==> src/rtl/salval_pkg.sv <==
// Shared definitions for the LED sequence player and related delay-stage consumers:
// FSM state encoding, colour indices and a bit-width helper.
package salval_pkg;

  typedef enum logic [1:0] {
    IDLE = 2'd0,
    ON   = 2'd1,
    GAP  = 2'd2
  } state_t;

  localparam int RED    = 0;
  localparam int GREEN  = 1;
  localparam int BLUE   = 2;
  localparam int YELLOW = 3;

  // Number of bits needed to hold the value itself (clogb2(16) == 5), never less than 1.
  function automatic int clogb2(input int value);
    int bits;
    bits = 1;
    for (int i = 1; i < 31; i++) begin
      if ((value >> i) != 0) bits = i + 1;
    end
    return bits;
  endfunction

endpackage

==> src/rtl/edge_tick.sv <==
// Converts every edge of a same-domain square wave into a single-cycle pulse.
// While sclr is high the delay register tracks src, so releasing clear never emits a pulse.
module edge_tick (
  input  logic clk,
  input  logic sclr,
  input  logic src,
  output logic pulse
);

  logic src_d;

  // NOTE: sequential state always uses non-blocking assignment so every register
  // samples pre-edge values regardless of process evaluation order.
  always_ff @(posedge clk) begin
    src_d <= src;
  end

  assign pulse = (src ^ src_d) & ~sclr;

endmodule

==> src/rtl/sequence_player.sv <==
// Plays a captured colour sequence on one-hot LEDs: each symbol lit for ON_TICKS ticks,
// then dark for GAP_TICKS ticks. All outputs are registered.
module sequence_player
  import salval_pkg::*;
#(
  parameter int MAX_LEN   = 16,
  parameter int SYM_W     = 2,
  parameter int ON_TICKS  = 2,
  parameter int GAP_TICKS = 1,
  parameter int LEN_W     = clogb2(MAX_LEN)
) (
  input  logic                     CLOCK_50,
  input  logic                     sclr,
  input  logic                     tick_src,
  input  logic                     start,
  input  logic [LEN_W-1:0]         length,
  input  logic [MAX_LEN*SYM_W-1:0] seq,
  output logic [2**SYM_W-1:0]      leds,
  output logic                     busy,
  output logic                     done,
  output logic [LEN_W-1:0]         idx
);

  localparam int LED_W    = 2**SYM_W;
  localparam int SEQ_W    = MAX_LEN * SYM_W;
  localparam int TCNT_MAX = (ON_TICKS > GAP_TICKS) ? ON_TICKS : GAP_TICKS;
  localparam int TCNT_W   = clogb2(TCNT_MAX);

  localparam logic [LEN_W-1:0]  MAX_LEN_L = LEN_W'(MAX_LEN);
  localparam logic [TCNT_W-1:0] ON_L      = TCNT_W'(ON_TICKS);
  localparam logic [TCNT_W-1:0] GAP_L     = TCNT_W'(GAP_TICKS);

  logic tick;

  edge_tick u_edge_tick (
    .clk   (CLOCK_50),
    .sclr  (sclr),
    .src   (tick_src),
    .pulse (tick)
  );

  state_t             state, state_next;
  logic [LEN_W-1:0]   idx_next;
  logic [TCNT_W-1:0]  tcnt, tcnt_next;
  logic [LEN_W-1:0]   len_r, len_next;
  logic [SEQ_W-1:0]   seq_r, seq_next;
  logic [LED_W-1:0]   leds_next;
  logic               busy_next, done_next;

  always_comb begin
    // NOTE: every variable gets a default before the case so no path leaves one
    // unassigned, which would otherwise infer a latch.
    state_next = state;
    idx_next   = idx;
    tcnt_next  = tcnt;
    len_next   = len_r;
    seq_next   = seq_r;
    done_next  = 1'b0;

    case (state)
      IDLE: begin
        // A tick coincident with the accept is deliberately not counted.
        if (start) begin
          if (length != '0) begin
            len_next   = (length > MAX_LEN_L) ? MAX_LEN_L : length;
            seq_next   = seq;
            idx_next   = '0;
            tcnt_next  = '0;
            state_next = ON;
          end else begin
            done_next = 1'b1;
          end
        end
      end
      ON: begin
        if (tick) begin
          if (tcnt + 1'b1 == ON_L) begin
            tcnt_next  = '0;
            state_next = GAP;
          end else begin
            tcnt_next = tcnt + 1'b1;
          end
        end
      end
      GAP: begin
        if (tick) begin
          if (tcnt + 1'b1 == GAP_L) begin
            tcnt_next = '0;
            if (idx == len_r - 1'b1) begin
              state_next = IDLE;
              done_next  = 1'b1;
            end else begin
              idx_next   = idx + 1'b1;
              state_next = ON;
            end
          end else begin
            tcnt_next = tcnt + 1'b1;
          end
        end
      end
      default: state_next = IDLE;
    endcase

    // Outputs are computed from next-state values so the registered copies line up
    // with the state they describe.
    busy_next = (state_next != IDLE);
    leds_next = '0;
    if (state_next == ON) begin
      leds_next = LED_W'(1) << seq_next[idx_next*SYM_W +: SYM_W];
    end
  end

  always_ff @(posedge CLOCK_50) begin
    if (sclr) begin
      state <= IDLE;
      idx   <= '0;
      tcnt  <= '0;
      leds  <= '0;
      busy  <= 1'b0;
      done  <= 1'b0;
    end else begin
      state <= state_next;
      idx   <= idx_next;
      tcnt  <= tcnt_next;
      leds  <= leds_next;
      busy  <= busy_next;
      done  <= done_next;
    end
  end

  // NOTE: the capture registers are left out of reset; they are only read after an
  // accepted start has loaded them, so clearing them would buy nothing.
  always_ff @(posedge CLOCK_50) begin
    len_r <= len_next;
    seq_r <= seq_next;
  end

endmodule

==> config.mk <==
export PLATFORM = ihp-sg13g2
export DESIGN_NAME = sequence_player
export DESIGN_NICKNAME = d
export VERILOG_FILES = /design/src/rtl/salval_pkg.sv /design/src/rtl/edge_tick.sv /design/src/rtl/sequence_player.sv
export SDC_FILE = /design/constraint.sdc
export NUM_CORES = 1
export LEC_CHECK = 0
export BUFFER_PORTS_ARGS = -buffer_cell sg13g2_buf_2
export CAP_MARGIN = 0
export CORE_UTILIZATION = 60
export CTS_CLUSTER_SIZE = 7
export DETAILED_ROUTE_END_ITERATION = 8
export PLACE_DENSITY = 0.89
export RECOVER_POWER = 100
export SLEW_MARGIN = 0
export SYNTH_ARGS = -nofsm -noshare
export SYNTH_HDL_FRONTEND = slang
export SYNTH_SLANG_ARGS = --single-unit
==> constraint.sdc <==
create_clock -name CLOCK_50 -period 3.1 [get_ports CLOCK_50]
set_input_delay 0.31 -clock CLOCK_50 [delete_from_list [all_inputs] [get_ports CLOCK_50]]
set_output_delay 0.31 -clock CLOCK_50 [all_outputs]
set_load 0.01 [all_outputs]
==> ihp-sg13g2_excerpts/config.mk <==
# Excerpt of ihp-sg13g2/config.mk
# A value set with ?= is a default, which the design's own settings replace.
export DONT_USE_CELLS += \
sg13g2_lgcp_1 \
sg13g2_sighold \
sg13g2_slgcp_1 \
sg13g2_dfrbp_2
export MIN_ROUTING_LAYER    ?= Metal2
export MAX_ROUTING_LAYER    ?= Metal5
==> ihp-sg13g2_excerpts/tech.lef <==
# Excerpt of ihp-sg13g2/lef/sg13g2_tech.lef
LAYER Metal2
  TYPE ROUTING ;
  DIRECTION VERTICAL ;
  PITCH 0.48 ;
  WIDTH 0.20 ;
END Metal2
LAYER Metal3
  TYPE ROUTING ;
  DIRECTION HORIZONTAL ;
  PITCH 0.42 ;
  WIDTH 0.20 ;
END Metal3
LAYER Metal4
  TYPE ROUTING ;
  DIRECTION VERTICAL ;
  PITCH 0.48 ;
  WIDTH 0.20 ;
END Metal4
LAYER Metal5
  TYPE ROUTING ;
  DIRECTION HORIZONTAL ;
  PITCH 0.42 ;
  WIDTH 0.20 ;
END Metal5
# Excerpt of ihp-sg13g2/lef/sg13g2_stdcell.lef
SITE CoreSite
  CLASS CORE ;
  SIZE 0.48 BY 3.78 ;
END CoreSite
==> ihp-sg13g2_excerpts/setRC.tcl <==
# Excerpt of ihp-sg13g2/setRC.tcl
# kohm/um and pF/um, for estimates until the routed wires are extracted.
set_layer_rc -layer Metal2 -resistance 2.53519E-03 -capacitance 1.69121E-04
set_layer_rc -layer Metal3 -resistance 1.54329E-03 -capacitance 1.82832E-04
set_layer_rc -layer Metal4 -resistance 6.31424E-04 -capacitance 1.66454E-04
set_layer_rc -layer Metal5 -resistance 6.84051E-04 -capacitance 8.57431E-05
set_wire_rc -signal -resistance 2.07259E-03 -capacitance 1.73072E-04
set_wire_rc -clock -resistance 2.48603E-03 -capacitance 1.44812E-04
==> ihp-sg13g2_excerpts/cells.lib <==
/* Parts of the Liberty data used for synthesis and timing (excerpt, values as in the source).
   Cells: for some kinds of gate, the type with the most instances after synthesis of run 1. It also
   covers part of the worst setup path after layout of run 1. Some of that path's arcs have their
   delay table, in full. Further tables are examples, with their first few index points only. Other
   cells, attributes and tables are omitted. */
/* ihp-sg13g2/lib/sg13g2_stdcell_typ_1p20V_25C.lib */
library (sg13g2_stdcell_typ_1p20V_25C) {
  delay_model : table_lookup;
  capacitive_load_unit (1,pf);
  leakage_power_unit : "1pW";
  time_unit : "1ns";
  voltage_unit : "1V";
  nom_temperature : 25;
  nom_voltage : 1.2;
  operating_conditions (sg13g2_stdcell_typ_1p20V_25C) {
    process : 1;
    temperature : 25;
    voltage : 1.2;
  }
  power_lut_template (POWER_7x7ds1) {
    variable_1 : input_transition_time;
    variable_2 : total_output_net_capacitance;
  }
  lu_table_template (TIMING_DELAY_7x7ds1) {
    variable_1 : input_net_transition;
    variable_2 : total_output_net_capacitance;
  }
  power_lut_template (passive_POWER_7x1ds1) {
    variable_1 : input_transition_time;
  }
  cell (sg13g2_dfrbpq_1) {
    area : 48.9888;
    cell_leakage_power : 510.516;
    pin (Q) {
      direction : "output";
      function : "IQ";
    }
    pin (CLK) {
      direction : "input";
      capacitance : 0.00276968;
      rise_capacitance : 0.00296935;
      fall_capacitance : 0.00253673;
      internal_power () {
        rise_power (passive_POWER_7x1ds1) {
          index_1 ("0.0186, 0.0966");
          values ( \
            "0.0110468, 0.0106605" \
          );
        }
      }
    }
    pin (D) {
      direction : "input";
      capacitance : 0.00141962;
      rise_capacitance : 0.00140953;
      fall_capacitance : 0.00142972;
    }
    pin (RESET_B) {
      direction : "input";
      capacitance : 0.00508666;
      rise_capacitance : 0.00509659;
      fall_capacitance : 0.00507838;
    }
    ff (IQ,IQN) {
      clear : "RESET_B'";
      clocked_on : "CLK";
      next_state : "D";
    }
  }
  cell (sg13g2_mux2_1) {
    area : 18.144;
    cell_leakage_power : 246.339;
    pin (X) {
      direction : "output";
      function : "(!S*A0)+(S*A1)";
      internal_power () {
        related_pin : "S";
        rise_power (POWER_7x7ds1) {
          index_1 ("0.0186, 0.0966");
          index_2 ("0.001, 0.0234, 0.039");
          values ( \
            "0.00907677, 0.00945737, 0.00948487", \
            "0.00898543, 0.00934673, 0.00940513" \
          );
        }
      }
    }
    pin (A0) {
      direction : "input";
      capacitance : 0.00278055;
      rise_capacitance : 0.00282301;
      fall_capacitance : 0.00273808;
    }
    pin (A1) {
      direction : "input";
      capacitance : 0.00288461;
      rise_capacitance : 0.0029269;
      fall_capacitance : 0.00284232;
    }
    pin (S) {
      direction : "input";
      capacitance : 0.00505031;
      rise_capacitance : 0.00509659;
      fall_capacitance : 0.00500403;
    }
  }
  cell (sg13g2_nand2_1) {
    area : 7.2576;
    cell_leakage_power : 81.2456;
    pin (Y) {
      direction : "output";
      function : "!(A*B)";
    }
    pin (A) {
      direction : "input";
      capacitance : 0.00288593;
      rise_capacitance : 0.00292764;
      fall_capacitance : 0.00284422;
    }
    pin (B) {
      direction : "input";
      capacitance : 0.00297812;
      rise_capacitance : 0.00309603;
      fall_capacitance : 0.0028602;
    }
  }
  cell (sg13g2_nor2_1) {
    area : 7.2576;
    cell_leakage_power : 82.9235;
    pin (Y) {
      direction : "output";
      function : "!(A+B)";
      timing () {
        related_pin : "B";
        timing_sense : negative_unate;
        timing_type : combinational;
        cell_rise (TIMING_DELAY_7x7ds1) {
          index_1 ("0.0186, 0.0966, 0.174, 0.3294, 0.6408, 1.263, 2.5074");
          index_2 ("0.001, 0.0234, 0.039, 0.0648, 0.108, 0.18, 0.3");
          values ( \
            "0.0354437, 0.167884, 0.257977, 0.406183, 0.654438, 1.06774, 1.75696", \
            "0.0583183, 0.203188, 0.293381, 0.442158, 0.690831, 1.10461, 1.79402", \
            "0.0706742, 0.236449, 0.327929, 0.476635, 0.725244, 1.14, 1.82824", \
            "0.0875366, 0.294866, 0.395804, 0.54924, 0.798443, 1.21217, 1.90141", \
            "0.110238, 0.382659, 0.507416, 0.682432, 0.944948, 1.36212, 2.05097", \
            "0.139966, 0.503209, 0.664244, 0.885028, 1.19355, 1.64636, 2.34522", \
            "0.178398, 0.659607, 0.878351, 1.16965, 1.5666, 2.11326, 2.89652" \
          );
        }
      }
    }
    pin (A) {
      direction : "input";
      capacitance : 0.00304068;
      rise_capacitance : 0.00301218;
      fall_capacitance : 0.00306918;
    }
    pin (B) {
      direction : "input";
      capacitance : 0.00291906;
      rise_capacitance : 0.00299277;
      fall_capacitance : 0.00284534;
    }
  }
  cell (sg13g2_o21ai_1) {
    area : 9.072;
    cell_leakage_power : 126.64;
    pin (Y) {
      direction : "output";
      function : "!((A1+A2)*B1)";
    }
    pin (A1) {
      direction : "input";
      capacitance : 0.00337155;
      rise_capacitance : 0.00346418;
      fall_capacitance : 0.00327892;
    }
    pin (A2) {
      direction : "input";
      capacitance : 0.0033406;
      rise_capacitance : 0.00352754;
      fall_capacitance : 0.00315366;
    }
    pin (B1) {
      direction : "input";
      capacitance : 0.00320963;
      rise_capacitance : 0.00329962;
      fall_capacitance : 0.00311964;
    }
  }
  cell (sg13g2_or3_1) {
    area : 12.7008;
    pin (X) {
      direction : "output";
      function : "(A+B+C)";
      timing () {
        related_pin : "B";
        timing_sense : positive_unate;
        timing_type : combinational;
        cell_fall (TIMING_DELAY_7x7ds1) {
          index_1 ("0.0186, 0.0966, 0.174, 0.3294, 0.6408, 1.263, 2.5074");
          index_2 ("0.001, 0.0234, 0.039, 0.0648, 0.108, 0.18, 0.3");
          values ( \
            "0.128107, 0.203094, 0.240933, 0.300179, 0.396809, 0.556906, 0.823261", \
            "0.156272, 0.231527, 0.269774, 0.328907, 0.425563, 0.585704, 0.852069", \
            "0.177169, 0.254006, 0.292505, 0.351961, 0.448708, 0.608977, 0.87564", \
            "0.209146, 0.28931, 0.328312, 0.388304, 0.485781, 0.645965, 0.91237", \
            "0.253286, 0.340232, 0.380473, 0.440705, 0.538595, 0.699444, 0.966367", \
            "0.31122, 0.411361, 0.453286, 0.516435, 0.613602, 0.774322, 1.04102", \
            "0.38955, 0.50993, 0.557556, 0.623937, 0.725409, 0.886033, 1.15326" \
          );
        }
      }
    }
    pin (A) {
      direction : "input";
      capacitance : 0.00259423;
      rise_capacitance : 0.00260481;
      fall_capacitance : 0.00258366;
    }
    pin (B) {
      direction : "input";
      capacitance : 0.00252763;
      rise_capacitance : 0.00256438;
      fall_capacitance : 0.00249088;
    }
    pin (C) {
      direction : "input";
      capacitance : 0.00240308;
      rise_capacitance : 0.00249939;
      fall_capacitance : 0.00230678;
    }
  }
}
After elaboration in Yosys (flattened, before gate mapping)
Index checks and enable logic that the tools add are counted.
- register bits: 53
- latch bits: 0
- RAM bits: 0
- ROM bits: 0
- bits of input ports: 41
- output and inout bits: 11
- logic and storage cells: 66
- memories: 0
- add/subtract/negate cells: 3
- multipliers: 0
- div/mod/pow operators: 0
- magnitude comparators: 1
- equal/unequal tests: 10
- shifts and indexed selects: 2
- muxes and demuxes: 30
- bitwise logic cells: 4
- reductions and logical operators: 7
- operator list (operator ; number):
    32-bit two-way mux ; 3
    32-bit by 7-bit variable part select with 2-bit output ; 1
    5-bit two-way mux ; 5
    2-bit two-way mux ; 12
    2-bit one-hot mux with 3 select lines ; 2
    5-bit one-hot mux with 2 select lines ; 1
    2-bit inequality test (second input constant) ; 4
    2-bit by 1-bit == test with 1-bit output (second input constant) ; 3
    1-bit two-way mux ; 6
    5-bit by 1-bit adder with 5-bit output (second input constant) ; 1
    5-bit == test ; 1
    5-bit greater-than comparator (second input constant) ; 1
    5-bit AND reduction ; 1
    5-bit nonzero test ; 1
    5-bit by 1-bit subtractor with 5-bit output (second input constant) ; 1
    2-bit == test (second input constant) ; 2
    1-bit by 2-bit << shifter with 4-bit output (first input constant) ; 1
    3-bit AND reduction ; 1
    3-bit nonzero test ; 1
    2-bit by 1-bit adder with 2-bit output (second input constant) ; 1
    2-bit logical NOT ; 1
    1-bit inverter ; 2
    1-bit one-hot mux with 2 select lines ; 1
    2-bit nonzero test ; 1
    other kinds (3) ; 3

Depth between registers and ports, before layout
Gate-level depths: netlist of run 1.
- word-level depth: 9
- gate-level depth with buffers: 13
- mapped depth without buffers: 10

Modules after synthesis
Synthesis of run 1 repeated with hierarchy kept, for this count alone.
- cell total of the unflattened synthesis: 308
- area total of the unflattened synthesis: 5372.2 µm²
- modules (own cells, without submodules) (module ; instances ; cells each ; area each (µm²) ; sequential area each (µm²)):
    sequence_player ; 1 ; 304 ; 5294.2 ; 2547.4
    edge_tick ; 1 ; 4 ; 78.0 ; 49.0

Worst setup path after synthesis of run 1
OpenSTA, ideal clock, no wires.
- path kind: in2reg
- start: input port tick_src
- end: register leds[0]
- library setup time: 0.120 ns
- data arrival time: 1.719 ns
- data required time: 2.980 ns
- setup slack: 1.260 ns
- stages: 10
- path buffers: 0
- cells stage by stage: xnor2_1 or4_1 or2_1 a21oi_2 o21ai_1 mux2_1 a21o_1 a221oi_1 or3_2 nor2b_2
- cells in the longest elaborated chain, start to end: 7
- elaborated cells on any way between the ends: 12
- those cells by class: 1 x eq/ne; 2 x shift; 5 x mux; 3 x bitwise; 1 x reduce/logical
- RTL lines (what ; line ; text):
    start: declaration ; sequence_player.sv:14 ; input logic tick_src,
    1-bit bitwise XOR (*) ; edge_tick.sv:18 ; assign pulse = (src ^ src_d) & ~sclr;
    1-bit AND (*) ; edge_tick.sv:18 ;
    parallel branches: the longest is 5 deep, another holds 32-bit by 7-bit variable part select with 2-bit output ; - ;
    end signal: assignment ; sequence_player.sv:125 ; leds <= leds_next;
    end: declaration ; sequence_player.sv:18 ; output logic [2**SYM_W-1:0] leds,
Mark *: on every way between the ends.
A chain may end at the register's enable or synchronous reset.

Worst setup path after layout of run 1
- start: register state[0]
- end: register leds[0]
- elaborated cells on any way between the ends: 17
- those cells by class: 3 x eq/ne; 2 x shift; 9 x mux; 1 x bitwise; 2 x reduce/logical
- RTL lines (what ; line ; text):
    start: declaration ; sequence_player.sv:42 ; state_t state, state_next;
    start signal: assignment ; sequence_player.sv:122 ; state <= state_next;
    2-bit logical NOT ; sequence_player.sv:60 ; case (state)
    32-bit two-way mux ; sequence_player.sv:60 ;
    net seq_next[20] ; sequence_player.sv:46 ; logic [SEQ_W-1:0] seq_r, seq_next;
    32-bit by 7-bit variable part select with 2-bit output ; sequence_player.sv:109 ; leds_next = LED_W'(1) << seq_next[idx_next*SYM_W +: SYM_W];
    1-bit by 2-bit << shifter with 4-bit output ; sequence_player.sv:109 ;
The timed path passes the listed nets, and every way through them passes these cells.

The excerpt's cells in the synthesized netlist of run 1
- cells by type (cell type ; number ; area of all instances (µm²)):
    dfrbpq_1 ; 53 ; 2596.4
    mux2_1 ; 35 ; 635.0
    o21ai_1 ; 26 ; 235.9
    nand2_1 ; 20 ; 145.2
    nor2_1 ; 18 ; 130.6
    or3_1 ; 3 ; 38.1
    other types (29) ; 156 ; 1654.4
    all cells ; 311 ; 5435.6

Slew, load and delay along the final worst setup path of run 1
Extracted parasitics: loads include the wires, and delays are computed at the effective capacitance, not at the whole load.
- path kind: reg2reg
- clock arrival at the launching flip-flop: 0.2340 ns
- arcs (cell type ; arc ; transitions ; wire delay to the input (ns) ; input slew (ns) ; fanout ; load (pF) ; arc delay (ns) ; arrival at the output (ns)):
    dfrbpq_1 ; CLK to Q ; rise to fall ; 0.0000 ; 0.0481 ; 7 ; 0.0265 ; 0.2300 ; 0.4640
    or3_1 ; B to X ; fall to fall ; 0.0003 ; 0.0870 ; 4 ; 0.0174 ; 0.2078 ; 0.6722
    nor2_1 ; B to Y ; fall to rise ; 0.0003 ; 0.0789 ; 8 ; 0.0410 ; 0.2961 ; 0.9686
    buf_1 ; A to X ; rise to rise ; 0.0010 ; 0.3454 ; 8 ; 0.0488 ; 0.2754 ; 1.2450
    buf_1 ; A to X ; rise to rise ; 0.0004 ; 0.2041 ; 8 ; 0.0450 ; 0.2367 ; 1.4821
    mux2_1 ; S to X ; rise to fall ; 0.0007 ; 0.1886 ; 2 ; 0.0072 ; 0.2144 ; 1.6973
    a21oi_1 ; B1 to Y ; fall to rise ; 0.0001 ; 0.0455 ; 1 ; 0.0045 ; 0.0750 ; 1.7723
    a221oi_1 ; B1 to Y ; rise to fall ; 0.0001 ; 0.0719 ; 1 ; 0.0036 ; 0.0790 ; 1.8514
    a21o_1 ; B1 to X ; fall to fall ; 0.0000 ; 0.0947 ; 1 ; 0.0066 ; 0.1379 ; 1.9893
    a221oi_1 ; A2 to Y ; fall to rise ; 0.0001 ; 0.0376 ; 1 ; 0.0054 ; 0.1650 ; 2.1544
    or3_2 ; C to X ; rise to rise ; 0.0001 ; 0.1351 ; 4 ; 0.0186 ; 0.1490 ; 2.3035
    nor2b_2 ; B_N to Y ; rise to rise ; 0.0005 ; 0.0528 ; 1 ; 0.0018 ; 0.0977 ; 2.4017
- data arrival time: 2.4017 ns
- data required time: 3.2157 ns
- setup slack: 0.8140 ns

==> reports/results.tsv, run 1 <==
stage	metric	value	unit
sta	fmax	437	MHz
power	finalPower	0.00150	W
synth	avgSynthCellArea	17.5	um2
floorplan	start_util	63.4	%
final_layout	drive_above_1_share	13.1	%
floorplan	num_tap_cells	0	
status	status	finished, final reports clean	
sta	worstMarginPinSlew	0.345	ns
final_layout	final_area	6370	um2
worst_setup_path	crit_arrival	2.40	ns
sta	setup_tns	0	ns
worst_hold_path	hold_depth	1	
clock_network	clock-sinks	53	
worst_setup_path	worst-r2r-cell-count	11	
global_route	grt_first_pass_wirelength	15.6	mm
global_route	grt_max_degree	9	
placement	place.gp.congestion	0.486	
synth	synth_cell_types	35	
clock_network	post_cts_resized	0	
clock_network	cts_hold_repair.buffers	0	
worst_setup_path	cp-start-kind	flop	
placement	dpl.cell_count	417	
placement	placed_area	6260	um2
worst_setup_path	ff2ff_setup_slack	0.81	ns
floorplan	rows	24	
sta	hold_violations	0	
worst_setup_path	cp-startpoint	state[0]	
sta	min_period	2.29	ns
clock_network	cts_max_level	3	
worst_setup_path	timing.rr.end	leds[0]	
power	vdd_ir_drop_max	2.29	mV
drt	first_iter_violations	157	
sta	final-setup-viol-count	0	
worst_hold_path	hold_path_class	in -> reg	
global_route	grt_overflow	0	
clock_network	clock-root-buffer	buf_4	
global_route	track_usage	7.97	%
final_layout	nets	469	
clock_network	cts_tree	done	
clock_network	cts_buffer_depth	2	
placement	portBuffers	51	
clock_network	cts_made_buffers	9	
drt	finalWirelength	9.50	mm
floorplan	core	8580	um2
sta	fanout_violations	0	
sta	clock_skew	0.00536	ns
final_layout	area_growth	17.2	%
worst_setup_path	r2r_start	state[0]	
synth	ys_seq_elements	53	
clock_network	post_cts.repair.setup_buffers	0	
drt	drcViolationCount	0	
synth	yosys_warnings	1	
clock_network	clk_latency	0.24	ns
sta	rsz0062_at_grt	no	
worst_hold_path	min-delay-start	tick_src	
power	leakage	176	nW
final_layout	final_cells	429	
worst_setup_path	critPathKind	reg -> reg	
flow_run	cap_viol_max_count	0	
floorplan	dieArea	16900	um2
drt	dr.pass1.iters	5	
drt	via_per_inst	5.75	
clock_network	cts.reportedPaths.clkPinSlew	0.05	ns
global_route	antenna_found_initial	0	
drt	vias	2466	
synth	synthesis.area	5440	um2
power	power_density	235	nW/um2
synth	synthCells	311	
placement	hpwl	7.76	mm
worst_setup_path	required	3.22	ns
floorplan	io_pins	52	
floorplan	die_w	130	um
floorplan	die_y	130	um
sta	period_share	73.7	%
sta	slew_headroom	86.2	%
final_layout	post-route-util	74.2	%
global_route	grt_pass1_vias	2608	
drt	ant_nets	0	
synth	ys_seq_area_share	47.8	%
worst_setup_path	critPathCaptureType	flop	
sta	slew_violations	0	
drt	post_drt_wl_per_cell	22.1	um
final_layout	num_antenna_cells	0	
worst_setup_path	critPathMaxFanout	8	
worst_hold_path	hold_end	u_edge_tick.src_d	
final_layout	fillCellCount	378	
[kinds of logic after synthesis]
kind of cell              Yosys count  synth area share (%)
AOI/OAI and AO/OA                  70                  13.4
xor gates and xnor gates            6                  1.60
other                               1                 0.134
muxes                              41                  13.9
and+or+nand+nor                   113                  19.3
buffers and inverters              27                  3.94
DFF                                53                  47.8
[registers in the layout (all words and copies together), names as in the netlist]
register and flops:
seq_r 32, idx 5, len_r 5, leds 4, state 2, tcnt 2, busy 1, done 1
u_edge_tick.src_d 1
[per-stage QoR]
stage                     setup WS, ns  hold WS [ns]
final                            0.814         0.179
after global routing             0.602         0.156
after CTS                        0.987         0.162
after detailed placement         0.870         0.298
after global placement           0.959         0.283
after floorplan                   1.26         0.267
[power breakdown]
group          internal (W)  switching (W)  total [W]
Combinational      0.000105      0.0000976   0.000202
Sequential          0.00102      0.0000245    0.00104
Clock              0.000110       0.000141   0.000251
Total               0.00123       0.000263    0.00150
[worst max path at each step]
stage	endpoint	cells past startpoint
4_1_cts	leds[0]	11
6_report	leds[0]	11
3_5_place_dp	leds[0]	13
5_1_grt	leds[0]	10
3_3_place_gp	leds[0]	12
2_1_floorplan	leds[0]	10
[cell usage in the layout, fill, tap and decap left out, drive strengths merged, types with 2 or more instances in the layout]
cell type and instances:
a21o 10, a21oi 18, a221oi 6, a22oi 10, and2 9, and4 4
buf 76, dfrbpq 53, inv 17, mux2 41, nand2 20, nand2b 14
nand3 6, nand4 4, nor2 19, nor2b 9, nor3 11, nor4 3
o21ai 26, or2 5, or3 4, or4 4, tiehi 53, xnor2 4
xor2 2
[cell usage after synthesis]
master / count / share of area [%]
dfrbpq_1: 53 / 48
a21o_1: 10 / 2.3
buf_8: 1 / 0.43
nor3_1: 11 / 1.8
xor2_1: 2 / 0.53
or3_2: 1 / 0.27
nor4_1: 2 / 0.40
a21oi_1: 17 / 2.8
buf_2: 3 / 0.50
and4_1: 4 / 1.1
buf_1: 6 / 0.80
nor2b_2: 1 / 0.23
nand2_1: 20 / 2.7
and2_1: 9 / 1.5
nand2b_1: 14 / 2.3
nand3_1: 6 / 1.0
xnor2_1: 4 / 1.1
nand4_1: 4 / 0.80
nor2b_1: 8 / 1.3
a21oi_2: 1 / 0.27
buf_4: 3 / 0.80
mux2_1: 35 / 12
and3_1: 1 / 0.23
nor2_1: 18 / 2.4
inv_1: 14 / 1.4
or4_1: 4 / 1.1
tiehi: 1 / 0.13
o21ai_1: 26 / 4.3
or2_1: 5 / 0.83
or3_1: 3 / 0.70
a22oi_1: 10 / 2.0
nor2_2: 1 / 0.20
mux2_2: 6 / 2.2
nor4_2: 1 / 0.40
a221oi_1: 6 / 1.6
[final cells by class]
cell class	count	area, um2	area share (%)
clock buffers	9	131	2.05
clock inverters	3	16.3	0.256
inverters	14	76.2	1.20
multi-input cells	230	2610	40.9
flip-flops and latches	53	2600	40.8
tie cells	53	385	6.04
repair buffers	67	557	8.75
[per-layer routing]
layer	vias up	global-route usage, %	wire (um)
Metal1	1329	-	-
Metal2	1069	20.5	5110
Metal3	66	12.2	4000
Metal4	2	0.247	378
Metal5	-	0	12
[critical path: stages (launching register included)]
cell	delay [ns]
dfrbpq_1	0.23
or3_1	0.21
nor2_1	0.30
buf_1	0.28
buf_1	0.24
mux2_1	0.21
a21oi_1	0.07
a221oi_1	0.08
a21o_1	0.14
a221oi_1	0.17
or3_2	0.15
nor2b_2	0.10
Power figures use the tool's default switching activity.
==> run 2: changes to the inputs <==
--- a/config.mk
+++ b/config.mk
@@ -5,12 +5,13 @@
 export SDC_FILE = /design/constraint.sdc
 export NUM_CORES = 1
 export LEC_CHECK = 0
+export ABC_AREA = 1
 export BUFFER_PORTS_ARGS = -buffer_cell sg13g2_buf_2
 export CAP_MARGIN = 0
-export CORE_UTILIZATION = 60
+export CORE_UTILIZATION = 51
 export CTS_CLUSTER_SIZE = 7
 export DETAILED_ROUTE_END_ITERATION = 8
-export PLACE_DENSITY = 0.89
+export PLACE_DENSITY = 0.81
 export RECOVER_POWER = 100
 export SLEW_MARGIN = 0
 export SYNTH_ARGS = -nofsm -noshare
==> constraint.sdc (replaced) <==
create_clock -name CLOCK_50 -period 1.85 [get_ports CLOCK_50]
set_input_delay 0.185 -clock CLOCK_50 [delete_from_list [all_inputs] [get_ports CLOCK_50]]
set_output_delay 0.185 -clock CLOCK_50 [all_outputs]
set_load 0.01 [all_outputs]
==> reports/results.tsv, run 2 <==
stage	metric	value	unit
status	status	finished, final reports clean	
sta	slew_violations	0	
synth	yosys_warnings	1	
floorplan	die_y	133	um
sta	period_share	99.3	%
drt	top_layer	Metal4	
placement	place_ws	-0.0340	ns
floorplan	start_util	53.2	%
clock_network	cts_tree	done	
worst_setup_path	r2r_start	u_edge_tick.src_d	
worst_setup_path	critPathMaxFanout	6	
flow_run	cap_viol_max_count	0	
drt	wl_metal3	3.42	mm
synth	synthesis.area	4920	um2
drt	vias	2196	
synth	synth_commonest_cells	56 x nand3_1, 53 x dfrbpq_1, 43 x nand2_1, 32 x mux2_1, 24 x inv_1	
final_layout	largest_register	seq_r	
clock_network	clk_latency	0.24	ns
drt	first_iter_violations	175	
power	leakage	227	nW
worst_setup_path	worst-r2r-cell-count	18	
sta	rsz0062_at_grt	yes	
drt	post_drt_wl_per_cell	20.9	um
clock_network	clock-sinks	53	
synth	synth_largest_area_cell	dfrbpq_1	
worst_hold_path	min-delay-start	tick_src	
placement	dpl.cell_count	401	
sta	hold_violations	0	
sta	slew_headroom	92.4	%
final_layout	nets	459	
final_layout	layout_commonest_cell	nand3_1	
global_route	grt_pass1_vias	2249	
synth	synth_ff_type	dfrbpq_1	
global_route	grt_overflow	0	
synth	yosysTopAreaCellShare	52.8	%
drt	finalWirelength	8.74	mm
final_layout	drive_above_1_share	25.1	%
worst_setup_path	critPathKind	reg -> reg	
drt	ant_nets	0	
final_layout	fillCellCount	472	
worst_hold_path	hold_end	u_edge_tick.src_d	
worst_setup_path	critPathCaptureType	flop	
drt	wl_metal4	225	um
final_layout	num_antenna_cells	0	
global_route	track_usage	7.02	%
clock_network	clock-root-buffer	buf_4	
drt	drcViolationCount	0	
clock_network	cts_max_level	3	
worst_hold_path	hold_depth	1	
clock_network	cts.reportedPaths.clkPinSlew	0.05	ns
synth	synthCells	286	
power	power_frac_clock	15.8	%
drt	dr.pass1.iters	4	
global_route	antenna_found_initial	0	
floorplan	die_w	133	um
placement	place.gp.congestion	0.478	
placement	hpwl	7.10	mm
worst_setup_path	timing.rr.end	leds[1]	
final_layout	final_cells	419	
global_route	grt_max_degree	9	
sta	min_period	1.84	ns
worst_setup_path	ff2ff_setup_slack	0.01	ns
worst_setup_path	required	1.96	ns
clock_network	cts_buffer_depth	2	
worst_hold_path	hold_path_class	in -> reg	
final_layout	largest_reg_flops	32	
placement	portBuffers	51	
synth	ys_seq_elements	53	
floorplan	dieArea	17700	um2
synth	synth_cell_types	27	
drt	wl_metal2	5.10	mm
floorplan	core	9250	um2
final_layout	reg_top3	seq_r: 32 flops, idx: 5 flops, len_r: 5 flops	
final_layout	most-common-layout-cells	56 x nand3_1, 53 x tiehi, 48 x buf_2	
power	p_comb_share	16.0	%
power	seqPwrFrac	68.2	%
drt	via_per_inst	5.24	
sta	fmax	545	MHz
sta	clock_skew	0.00329	ns
clock_network	cts_made_buffers	9	
floorplan	num_tap_cells	0	
final_layout	post-route-util	66.5	%
global_route	grt_first_pass_wirelength	13.8	mm
sta	fanout_violations	0	
power	vdd_ir_drop_max	3.34	mV
power	swShare	18.3	%
synth	ys_seq_area_share	52.8	%
floorplan	io_pins	52	
synth	avgSynthCellArea	17.2	um2
sta	worstMarginPinSlew	0.190	ns
synth	netlist_top_cells_area	dfrbpq_1 53%, mux2_1 12%, nand3_1 10%, nand2_1 6.3%, inv_1 2.7%	
sta	final-setup-viol-count	0	
sta	final.setup.worst_slack	0.0136	ns
clock_network	cts_hold_repair.buffers	0	
power	power.internal	0.00217	W
worst_setup_path	cp-start-kind	flop	
power	power_density	433	nW/um2
floorplan	rows	25	
final_layout	area_growth	25.0	%
power	switchingPower	0.000488	W
synth	synth_most_common_cell	nand3_1	
worst_setup_path	crit_arrival	1.95	ns
-- run 2: kinds of logic (layout without fill, tap and decap cells) --
logic type,count (synthesis),count (layout),synth area share [%]
AND/OR/NAND/NOR,142,142,25.2
flip-flops,53,53,52.8
buffers and inverters,35,116,5.20
multiplexers,32,32,11.8
AO/OA/AOI/OAI,20,20,3.98
XOR/XNOR,3,3,0.885
other,1,53,0.147
-- run 2: metal layers --
layer | track usage, % | vias up
Metal3 | 9.90 | 60
Metal4 | 0 | 0
Metal2 | 19.3 | 927
Metal5 | 0 | -
Metal1 | - | 1209
-- run 2: final cells by class --
class                      instances  area (um2)  share of cell area [%]
tie                               53         385                    6.26
multi-input combinational        197        2080                    33.9
sequential                        53        2610                    42.4
clock inverter                     3        16.3                   0.266
timing repair buffer              78         773                    12.6
clock buffer                       9         131                    2.12
inverter                          26         154                    2.51
-- run 2: worst max path at each step --
stage | start | endpoint | slack (ns) | depth (start not counted)
final | u_edge_tick.src_d | leds[1] | 0.01 | 18
after global routing | idx[4] | leds[1] | -0.12 | 19
after CTS | len_r[1] | leds[2] | 0.03 | 18
after detailed placement | tick_src | leds[2] | -0.03 | 18
after global placement | length[0] | leds[3] | 0.04 | 15
after floorplan | tick_src | leds[1] | 0.28 | 16
-- run 2: what timing repair did --
action,4_1_cts,5_1_grt
setup buffers,0,6
setup endpoints to repair,0,4
resized for setup,0,29
-- run 2: stage by stage --
step / TNS [ns] / instance area [um2] / total power, W / hold WS [ns]
floorplan: 0 / 5300 / 0.00212 / 0.217
global placement: 0 / 5870 / 0.00223 / 0.291
detailed placement: -0.0676 / 5870 / 0.00225 / 0.291
CTS: 0 / 6010 / 0.00267 / 0.0342
global route: -0.439 / 6150 / 0.00277 / 0.0497
finish: 0 / 6150 / 0.00266 / 0.0606
-- run 2: power groups by stage --
stage	logic, W	clock network (W)	registers [W]
5_1_grt	0.000473	0.000476	0.00182
3_5_place_dp	0.000414	0	0.00183
6_report	0.000425	0.000422	0.00182
3_3_place_gp	0.000405	0	0.00183
2_1_floorplan	0.000296	0	0.00182
4_1_cts	0.000417	0.000438	0.00181
-- run 2: worst max-delay path, cell delays in order (launching register included) --
cell and delay, ns:
dfrbpq_2 0.19, nand2_2 0.04, inv_2 0.03, nor3_2 0.10
and2_2 0.14, nand3_1 0.11, nor3_2 0.11, buf_2 0.11
nand2_2 0.05, nand2_2 0.07, nand2_2 0.11, buf_4 0.12
nand2_1 0.04, nand3_1 0.08, nand3_1 0.06, nand3_1 0.13
nand3_1 0.08, nand2_1 0.07, nor2b_1 0.07
